<file path="config.mk">
export PLATFORM = ihp-sg13g2
export DESIGN_NAME = intr_ctrl
export DESIGN_NICKNAME = d
export VERILOG_FILES = /design/src/rtl/intr_pkg.sv /design/src/rtl/irq_edge_sync.sv /design/src/rtl/intr_ctrl.sv
export SDC_FILE = /design/constraint.sdc
export NUM_CORES = 1
export LEC_CHECK = 0
export BUFFER_PORTS_ARGS = -buffer_cell sg13g2_buf_4
export CORE_AREA = 20 20 83 86
export DETAILED_ROUTE_END_ITERATION = 16
export DIE_AREA = 0 0 103 106
export PLACE_DENSITY = 0.72
export SLEW_MARGIN = 40
export SYNTH_ARGS = -nofsm -noshare
export SYNTH_HDL_FRONTEND = slang
export SYNTH_HIERARCHICAL = 1
export SYNTH_SLANG_ARGS = --single-unit
</file>
<file path="constraint.sdc">
create_clock -name CLK -period 1 [get_ports CLK]
set_input_delay 0.2 -clock CLK [delete_from_list [all_inputs] [get_ports CLK]]
set_output_delay 0.2 -clock CLK [all_outputs]
set_load 0.01 [all_outputs]
</file>
<file path="src/rtl/intr_pkg.sv">
// intr_pkg: shared FSM type and source-count limit for the interrupt controller
package intr_pkg;

    typedef enum logic [1:0] {ST_IDLE, ST_REQ, ST_HOLD} intr_state_t;

    localparam int MAX_SRC = 16;

endpackage

</file>
<file path="src/rtl/irq_edge_sync.sv">
// irq_edge_sync: multi-flop synchroniser for one async IRQ line with rising-edge pulse output
module irq_edge_sync #(
    parameter int SYNC_STAGES = 2
) (
    input  logic CLK,
    input  logic RST,
    input  logic irq,
    output logic rise
);

    logic [SYNC_STAGES-1:0] sync;
    logic                   dly;

    always_ff @(posedge CLK) begin
        if (RST) begin
            sync <= '0;
            dly  <= 1'b0;
        end else begin
            sync <= {sync[SYNC_STAGES-2:0], irq};
            dly  <= sync[SYNC_STAGES-1];
        end
    end

    assign rise = sync[SYNC_STAGES-1] & ~dly;

endmodule

</file>
<file path="src/rtl/intr_ctrl.sv">
// intr_ctrl: edge-latched, maskable, fixed-priority interrupt requester for the CU INTR/INT_TAKEN handshake
module intr_ctrl
    import intr_pkg::*;
#(
    parameter  int N_SRC       = 4,
    parameter  int SYNC_STAGES = 2,
    localparam int CW          = (N_SRC > 1) ? $clog2(N_SRC) : 1
) (
    input  logic             CLK,
    input  logic             RST,
    input  logic [N_SRC-1:0] IRQ_IN,
    input  logic             MIE,
    input  logic             MASK_WE,
    input  logic [N_SRC-1:0] MASK_WD,
    input  logic             INT_TAKEN,
    output logic             INTR,
    output logic [CW-1:0]    CAUSE,
    output logic [N_SRC-1:0] PENDING,
    output logic [N_SRC-1:0] MASK
);

    intr_state_t      state;
    logic [N_SRC-1:0] rise;
    logic [N_SRC-1:0] eligible;
    logic [N_SRC-1:0] clr;

    function automatic logic [CW-1:0] first_set(input logic [N_SRC-1:0] v);
        first_set = '0;
        for (int i = N_SRC - 1; i >= 0; i--)
            if (v[i]) first_set = CW'(i);
    endfunction

    for (genvar i = 0; i < N_SRC; i++) begin : g_sync
        irq_edge_sync #(.SYNC_STAGES(SYNC_STAGES)) u_sync (
            .CLK  (CLK),
            .RST  (RST),
            .irq  (IRQ_IN[i]),
            .rise (rise[i])
        );
    end

    assign eligible = PENDING & MASK;
    assign clr      = (state == ST_REQ && INT_TAKEN) ? N_SRC'(1) << CAUSE : '0;
    assign INTR     = (state == ST_REQ);

    // a fresh edge arriving with the acknowledge survives: set is OR'd after clear
    always_ff @(posedge CLK) begin
        if (RST) begin
            state   <= ST_IDLE;
            PENDING <= '0;
            MASK    <= '0;
            CAUSE   <= '0;
        end else begin
            PENDING <= (PENDING & ~clr) | rise;
            if (MASK_WE) MASK <= MASK_WD;
            case (state)
                ST_IDLE: if (MIE && |eligible) begin
                    CAUSE <= first_set(eligible);
                    state <= ST_REQ;
                end
                ST_REQ:  state <= INT_TAKEN ? ST_HOLD : (!MIE || !MASK[CAUSE]) ? ST_IDLE : ST_REQ;
                ST_HOLD: state <= ST_IDLE;
                default: state <= ST_IDLE;
            endcase
        end
    end

endmodule

</file>
# --- Yosys cells after proc, flatten, opt, wreduce, memory -nomap -nowiden ---
# Cells that the tools add are included.
op_classes:
  eq_ne: 2
  n_mux: 11
  order_cmp: 1
  shift: 1
  n_reduce_logical: 8
  bitwise: 12
ops:
  columns: ["op", "n"]
  rows:
  - ["2-bit two-way mux", 6]
  - ["4-bit AND", 2]
  - ["1-bit AND", 4]
  - ["4-bit two-way mux", 1]
  - ["1-bit NOT", 4]
  - ["4-bit NOT", 1]
  - ["4-bit bitwise OR", 1]
  - ["2-bit case mux with 2 select lines", 1]
  - ["4-bit OR reduction", 1]
  - ["1-bit by 2-bit << shifter with 4-bit output, first input constant", 1]
  - ["2-bit by 3-bit less-than comparator with 1-bit output, second input constant", 1]
  - ["1-bit binary-select mux with 2-bit select", 1]
  - ["2-bit by 1-bit equality test with 1-bit output, second input constant", 1]
  - ["1-bit logical AND", 2]
  - ["1-bit zero test", 2]
  - ["2-bit zero test", 1]
  - ["1-bit two-way mux", 2]
  - ["2-bit inequality test, second input constant", 1]
  - ["2-bit AND reduction", 1]
  - ["1-bit logical OR", 1]
totals:
  in_bits: 13
  wordCells: 47
  out_inout_bits: 11
  regBits: 24

# --- Logic depth before layout (Yosys ltp) ---
# Gate-level depths: netlist of the first run.
depth:
  word_depth: 7
  depth_mapped: 4
  ltp_nobuf: 4

# --- Hierarchy ---
# The synthesis of the first run kept the hierarchy.
by_module_without_submodules:
  columns: ["mod", "instances", "seq_area_each_um2", "cells_each", "area_each_um2"]
  rows:
  - ["intr_ctrl", 1, 587.9, 63, 1066.8]
  - ["irq_edge_sync", 4, 147.0, 8, 197.8]

# --- Worst setup path before layout of the first run ---
# OpenSTA, ideal clock, no wires.
synth_timing:
  kind: "register -> register"
  startpoint: "register MASK[2]"
  endpoint: "register CAUSE[0]"
  n_path_buf: 0
  setup_ns: 0.122
  path_stages_with_launch: 5
  arrival_ns: 0.638
  period_less_slack_ns: 0.760
  slack_ns: 0.240
  required_time_ns: 0.878
  cell_sequence: "dfrbpq_1 -> a22oi_1 -> inv_1 -> o21ai_1 -> mux2_1"
synth_between:
  elab_chain_cells: 4
  elab_cells_between_ends: 7
  cone_classes: "mux (3); bitwise (1); reduce/logical (3)"
synth_rtl:
  columns: ["item", "line", "rtl"]
  rows:
  - ["start: declaration", "intr_ctrl.sv:19", "output logic [N_SRC-1:0] MASK"]
  - ["start signal: assignment", "intr_ctrl.sv:51", "MASK <= '0;"]
  - ["start signal: assignment", "intr_ctrl.sv:55", "if (MASK_WE) MASK <= MASK_WD;"]
  - ["4-bit AND *", "intr_ctrl.sv:42", "assign eligible = PENDING & MASK;"]
  - ["2-bit two-way mux / 4-bit OR reduction (equally long branches)", "intr_ctrl.sv:30, intr_ctrl.sv:57", null]
  - ["2-bit two-way mux / 1-bit logical AND (equally long branches)", "intr_ctrl.sv:30, intr_ctrl.sv:57", null]
  - ["2-bit two-way mux / 2-bit AND reduction (equally long branches)", null, null]
  - ["end signal: assignment", "intr_ctrl.sv:58", "CAUSE <= first_set(eligible);"]
  - ["end: declaration", "intr_ctrl.sv:17", "output logic [CW-1:0] CAUSE,"]
# Every way passes the cells marked *; elsewhere a longest branch is shown, timed or not.
# A chain may end at the register's enable or synchronous reset.

# --- Worst setup path in the final report of the first run ---
layout_timing:
  startpoint: "register state[0]"
  endpoint: "output port INTR"
layout_between:
  elab_chain_cells: 1
layout_rtl:
  columns: ["item", "line", "rtl"]
  rows:
  - ["start: declaration", "intr_ctrl.sv:22", "intr_state_t state;"]
  - ["start signal: assignment", "intr_ctrl.sv:61", "ST_REQ: state <= INT_TAKEN ? ST_HOLD : (!MIE || !MASK[CAUSE]) ? ST_IDLE : ST_REQ;"]
  - ["2-bit by 1-bit equality test with 1-bit output", "intr_ctrl.sv:44", "assign INTR = (state == ST_REQ);"]
  - ["end: declaration", "intr_ctrl.sv:16", "output logic INTR,"]
# Every way passes these cells.

==> results of run 1 <==
## cell usage in the layout (no fill, tap or decap)
master    netlist  final
dfrbpq_1       24     24
tiehi           5     24
buf_4           0     23
nand2_1        10     10
nor2b_2         9      9
nor2b_1         8      8
a21oi_1         6      6
nor2_1          5      5
inv_1           5      5
buf_2           0      5
nand2b_1        4      4
nor3_1          4      4
buf_1           1      4
o21ai_1         3      3
nand3_1         3      3
a221oi_1        2      2
a22oi_1         1      1
nor3_2          1      1
mux4_1          1      1
mux2_1          1      1
nand4_1         1      1
nor4_1          1      1
## cells in the mapped netlist
master    instances  area share (%)
dfrbpq_1         24              63
nand2_1          10             3.9
nor2b_2           9             6.2
nor2b_1           8             3.9
a21oi_1           6             2.9
inv_1             5             1.5
nor2_1            5             2.0
tiehi             5             2.0
nand2b_1          4             2.0
nor3_1            4             2.0
nand3_1           3             1.5
o21ai_1           3             1.5
a221oi_1          2             1.6
a22oi_1           1            0.58
buf_1             1            0.39
mux2_1            1            0.98
mux4_1            1             2.1
nand4_1           1            0.59
nor3_2            1            0.88
nor4_1            1            0.59
## layout make-up
type                       count  area [um^2]  share of cell area [%]
sequential                    24         1180                    49.1
multi-input combinational     60          611                    25.5
timing repair buffer          27          363                    15.1
tie                           24          174                    7.27
clock buffer                   5         45.4                    1.89
inverter                       5         27.2                    1.14
## worst paths after layout
check	from	endpoint	slack, ns
worst max-delay path	state[0]	INTR	0.09
worst min register to register	g_sync[1].u_sync/sync[0]	g_sync[1].u_sync/sync[1]	0.26
worst min-delay path	IRQ_IN[0]	g_sync[0].u_sync/sync[0]	0.15
worst max register to register	state[0]	PENDING[1]	0.17
## worst register-to-register path: stages, from the launching register on
cell	delay, ns
dfrbpq_1	0.21
nor2b_2	0.17
nand3_1	0.14
o21ai_1	0.12
a21oi_1	0.08
## metrics by stage
stage | area (um^2) | std cells | total power [mW]
global placement | 2350 | 140 | 1.48
detailed placement | 2350 | 140 | 1.49
floorplan | 2000 | 114 | 1.42
CTS | 2400 | 145 | 1.76
finish | 2400 | 145 | 1.75
global route | 2400 | 145 | 1.81
## kinds of logic (layout without fill, tap and decap cells)
logic type             after synthesis  in the layout  synth area share [%]
AO/OA/AOI/OAI                       12             12                  6.54
buffers and inverters                6             37                  1.86
flip-flops                          24             24                  63.3
multiplexers                         2              2                  3.03
other                                5             24                  1.95
AND/OR/NAND/NOR                     46             46                  23.3
## where the power goes
group          total [mW]  switching [mW]  internal [mW]
combinational       0.119          0.0506         0.0682
clock               0.285           0.185          0.100
sequential           1.35          0.0177           1.33
total                1.75           0.253           1.50
## registers in the layout (all words and copies together), names as in the netlist
name	flops
g_sync.u_sync/sync	8
PENDING	4
CAUSE	2
state	2
MASK	4
g_sync.u_sync/dly	4
## layer usage
metal | up-vias | routed length [um]
Metal2 | 323 | 1740
Metal5 | - | 0
Metal3 | 23 | 1330
Metal4 | 0 | 81
Metal1 | 409 | -
==> flow_metrics.env, run 1 <==
export IMPL_clock_latency_ns=0.20
export IMPL_cp_start_kind="flop"
export IMPL_start_util_pct=49.2
export IMPL_place_congestion=0.511
export IMPL_dieHeight_um=106
export IMPL_die_area_um2=10900
export IMPL_setup_ws_ns=0.0933
export IMPL_nWellTaps=0
export IMPL_synth_warnings=7
export IMPL_crit_chain="nor2b_2 > buf_4"
export IMPL_reg2reg_depth=4
export IMPL_status="finished clean"
export IMPL_syn_avg_cell_area_um2=19.6
export IMPL_root_buffer="buf_2"
export IMPL_via_per_inst=5.21
export IMPL_io_pins=24
export IMPL_cp_data_required_time_ns=0.80
export IMPL_yosysSeqAreaShare_pct=63.3
export IMPL_grt_first_pass_wirelength_um=5220
export IMPL_cts_tree="built"
export IMPL_post_drt_wl_per_cell_um=21.8
export IMPL_drt_pre_antenna_iters=4
export IMPL_grt_max_degree=9
export IMPL_track_usage_pct=4.55
export IMPL_layout_drive_gt1_share_pct=26.2
export IMPL_grt_busiest_layer="Metal2"
export IMPL_post_cts_resized=0
export IMPL_path_class="flop to output pin"
export IMPL_arrival_ns=0.71
export IMPL_first_global_vias=772
export IMPL_timing_final_max_slew_violations=0
export IMPL_crit_slowest_cell="dfrbpq_1"
export IMPL_dp_hpwl_um=2520
export IMPL_final_util_pct=63.5
export IMPL_cts_max_level=2
export IMPL_overflow=0
export IMPL_core_area_um2=3770
export IMPL_finalHoldViolCount=0
export IMPL_drv_fanout=0
export IMPL_worstMarginPinSlew_ns=0.164
export IMPL_antenna_found_initial=0
export IMPL_totalWireLength_um=3150
export IMPL_areaGrowthSynthToFinish_pct=29.0
export IMPL_worst_path_buf_inv=1
export IMPL_cts_sinks=24
export IMPL_p_per_area_nw_per_um2=730
export IMPL_slew_headroom_pct=93.5
export IMPL_cp_num_cells=2
export IMPL_hold_slack_ns=0.152
export IMPL_die_width_um=103
export IMPL_drc_errors=0
export IMPL_cts_buffers=5
export IMPL_cts_buffer_depth=2
export IMPL_num_antenna_cells=0
export IMPL_cp_end_kind="output pin"
export IMPL_num_fill_cells=196
export IMPL_whs_path_depth=2
export IMPL_use_metal3_pct=6.85
export IMPL_synthCells=95
export IMPL_fin_crit_sh_pct=90.7
export IMPL_leakage_nw=98.9
export IMPL_rows=16
export IMPL_synth_distinct_cells=20
export IMPL_drt_iter0_drc=62
export IMPL_numPortBuffers=23
export IMPL_grt_setup_unrepaired="false"
export IMPL_min_period_ns=0.907
export IMPL_max_freq_mhz=1100
export IMPL_cts_setup_buffers=0
export IMPL_skew_ns=0.00765
export IMPL_cp_slowest_stage_delay_ns=0.21
export IMPL_grtUsagemetal2_pct=12.1
export IMPL_maxCapViolations=0
export IMPL_metal4_usage_pct=0
export IMPL_ir_drop_uv=5910
export IMPL_hold_class="primary input to flop"
export IMPL_cp_max_fo=5
export IMPL_dr_total_vias=755
export IMPL_syn_area_um2=1860
export IMPL_clk_pin_slew_worst_paths_ns=0.07
export IMPL_ant_nets=0
export IMPL_place_ws_ns=0.202
export IMPL_hold_buffers=0
export IMPL_tns_ns=0
export IMPL_finalSetupViolations=0
export IMPL_synth_seq_cells=24
export IMPL_nets=160
export IMPL_path_delay_family="flip-flops"
Note: power is estimated with default switching activity, not from simulation.
==> run 2: changes to the inputs <==
--- a/config.mk
+++ b/config.mk
@@ -7,6 +7,7 @@
 export LEC_CHECK = 0
 export BUFFER_PORTS_ARGS = -buffer_cell sg13g2_buf_4
 export CORE_AREA = 20 20 83 86
+export CTS_BUF_LIST = sg13g2_buf_8
 export DETAILED_ROUTE_END_ITERATION = 16
 export DIE_AREA = 0 0 103 106
 export PLACE_DENSITY = 0.72
==> run 2 against run 1 <==
Power increased by 18%; sequential share of layout area decreased by 1.4 points; hold slack improved by 0.056 ns; critical path depth unchanged; first-iteration DRC count decreased by 1.6%; wire length decreased by 0.92%; register-to-register slack improved by 0.02 ns; global-route usage about the same; critical path type unchanged; largest cell class unchanged; largest power group unchanged.
==> flow_metrics.env, run 2 (synthesis gave the netlist of run 1 again) <==
export IMPL_skew_ns=0.00212
export IMPL_post_drt_wl_per_cell_um=21.6
export IMPL_place_congestion=0.511
export IMPL_rr_startpoint="state[0]"
export IMPL_nets=160
export IMPL_final_util_pct=65.4
export IMPL_total_power_mw=2.07
export IMPL_leakage_nw=95.9
export IMPL_root_buffer="buf_8"
export IMPL_min_from="IRQ_IN[0]"
export IMPL_die_area_um2=10900
export IMPL_via_per_inst=5.17
export IMPL_multiInputGateArea_um2=611
export IMPL_combPwrFrac_pct=5.7
export IMPL_ant_nets=0
export IMPL_cp_end_kind="output pin"
export IMPL_num_antenna_cells=0
export IMPL_power_switching_uw=287
export IMPL_finalHoldViolCount=0
export IMPL_layout_drive_gt1_share_pct=26.2
export IMPL_cp_data_required_time_ns=0.80
export IMPL_timing_final_max_slew_violations=0
export IMPL_status="finished clean"
export IMPL_numPortBuffers=23
export IMPL_slew_headroom_pct=93.5
export IMPL_cts_buffer_depth=2
export IMPL_antenna_found_initial=0
export IMPL_pwr_share_seq_pct=65.8
export IMPL_drc_errors=0
export IMPL_p_per_area_nw_per_um2=836
export IMPL_top_register="g_sync.u_sync/sync"
export IMPL_ir_drop_uv=10700
export IMPL_finalSetupViolations=0
export IMPL_hold_class="primary input to flop"
export IMPL_maxCapViolations=0
export IMPL_start_util_pct=49.2
export IMPL_overflow=0
export IMPL_intPower_mw=1.78
export IMPL_metal2Wirelength_um=1700
export IMPL_max_freq_mhz=1200
export IMPL_hold_buffers=0
export IMPL_cp_max_fo=5
export IMPL_cts_tree="built"
export IMPL_io_pins=24
export IMPL_layout_common_cells="dfrbpq_1 (24), tiehi (24), buf_4 (23), nand2_1 (10), nor2b_2 (9)"
export IMPL_clkPwrFrac_pct=28.5
export IMPL_cts_setup_buffers=0
export IMPL_drt_iter0_drc=61
export IMPL_clk_pin_slew_worst_paths_ns=0.03
export IMPL_cp_start_kind="flop"
export IMPL_areaGrowthSynthToFinish_pct=32.9
export IMPL_seq_area_um2=1180
export IMPL_arrival_ns=0.63
export IMPL_cts_max_level=2
export IMPL_nWellTaps=0
export IMPL_p_sw_share_pct=13.9
export IMPL_cts_sinks=24
export IMPL_post_cts_resized=0
export IMPL_die_width_um=103
export IMPL_dr_total_vias=750
export IMPL_core_area_um2=3770
export IMPL_track_usage_pct=4.58
export IMPL_dieHeight_um=106
export IMPL_fin_crit_sh_pct=83.4
export IMPL_crit_start="state[0]"
export IMPL_min_period_ns=0.834
export IMPL_setup_ws_ns=0.166
export IMPL_totalWireLength_um=3130
export IMPL_wl_metal4_um=108
export IMPL_largest_reg_flops=8
export IMPL_final_area_um2=2470
export IMPL_first_global_vias=773
export IMPL_grt_setup_unrepaired="false"
export IMPL_finalNonFillerCells=145
export IMPL_place_area_um2=2350
export IMPL_hold_slack_ns=0.208
export IMPL_dp_hpwl_um=2520
export IMPL_num_fill_cells=192
export IMPL_place_ws_ns=0.202
export IMPL_drv_fanout=0
export IMPL_dp_cells=140
export IMPL_metal3_length_um=1320
export IMPL_grt_max_degree=9
export IMPL_path_class="flop to output pin"
export IMPL_cts_buffers=5
export IMPL_tns_ns=0
export IMPL_rows=16
export IMPL_clock_latency_ns=0.14
export IMPL_grt_first_pass_wirelength_um=5200
export IMPL_drt_pre_antenna_iters=4
export IMPL_worstMarginPinSlew_ns=0.164
-- run 2: cell count changes in the layout (fill, tap and decap cells not counted) --
cell	change
buf_2	-5
buf_8	+5
-- run 2: area by class of cell --
| class | count | area share, % |
|---|---|---|
| clock buffer | 5 | 4.78 |
| inverter | 5 | 1.10 |
| multi-input combinational | 60 | 24.8 |
| sequential | 24 | 47.6 |
| tie | 24 | 7.05 |
| timing repair buffer | 27 | 14.7 |
-- run 2: power by group through the flow --
stage          clock network [mW]  registers, mW  logic, mW
2_1_floorplan                   0           1.37     0.0496
3_3_place_gp                    0           1.37      0.115
3_5_place_dp                    0           1.37      0.118
4_1_cts                     0.607           1.36      0.118
5_1_grt                     0.641           1.36      0.131
6_report                    0.588           1.36      0.119
-- run 2: final timing paths --
| path | slack, ns | endpoint | cells past startpoint |
|---|---|---|---|
| max | 0.17 | INTR | 2 |
| min | 0.21 | g_sync[0].u_sync/sync[0] | 2 |
| max reg2reg | 0.19 | PENDING[1] | 4 |
| min reg2reg | 0.26 | g_sync[1].u_sync/sync[1] | 1 |
-- run 2: critical path, cell delays in order (launching register included) --
cell and delay (ns):
dfrbpq_1 0.19, nor2b_2 0.17, buf_4 0.13
-- run 2: routing by layer --
layer,global-route usage (%),share of wire [%],vias up
Metal1,-,-,412
Metal2,12.5,54,317
Metal3,6.58,42,21
Metal4,0.138,3.5,0
Metal5,0,0,-
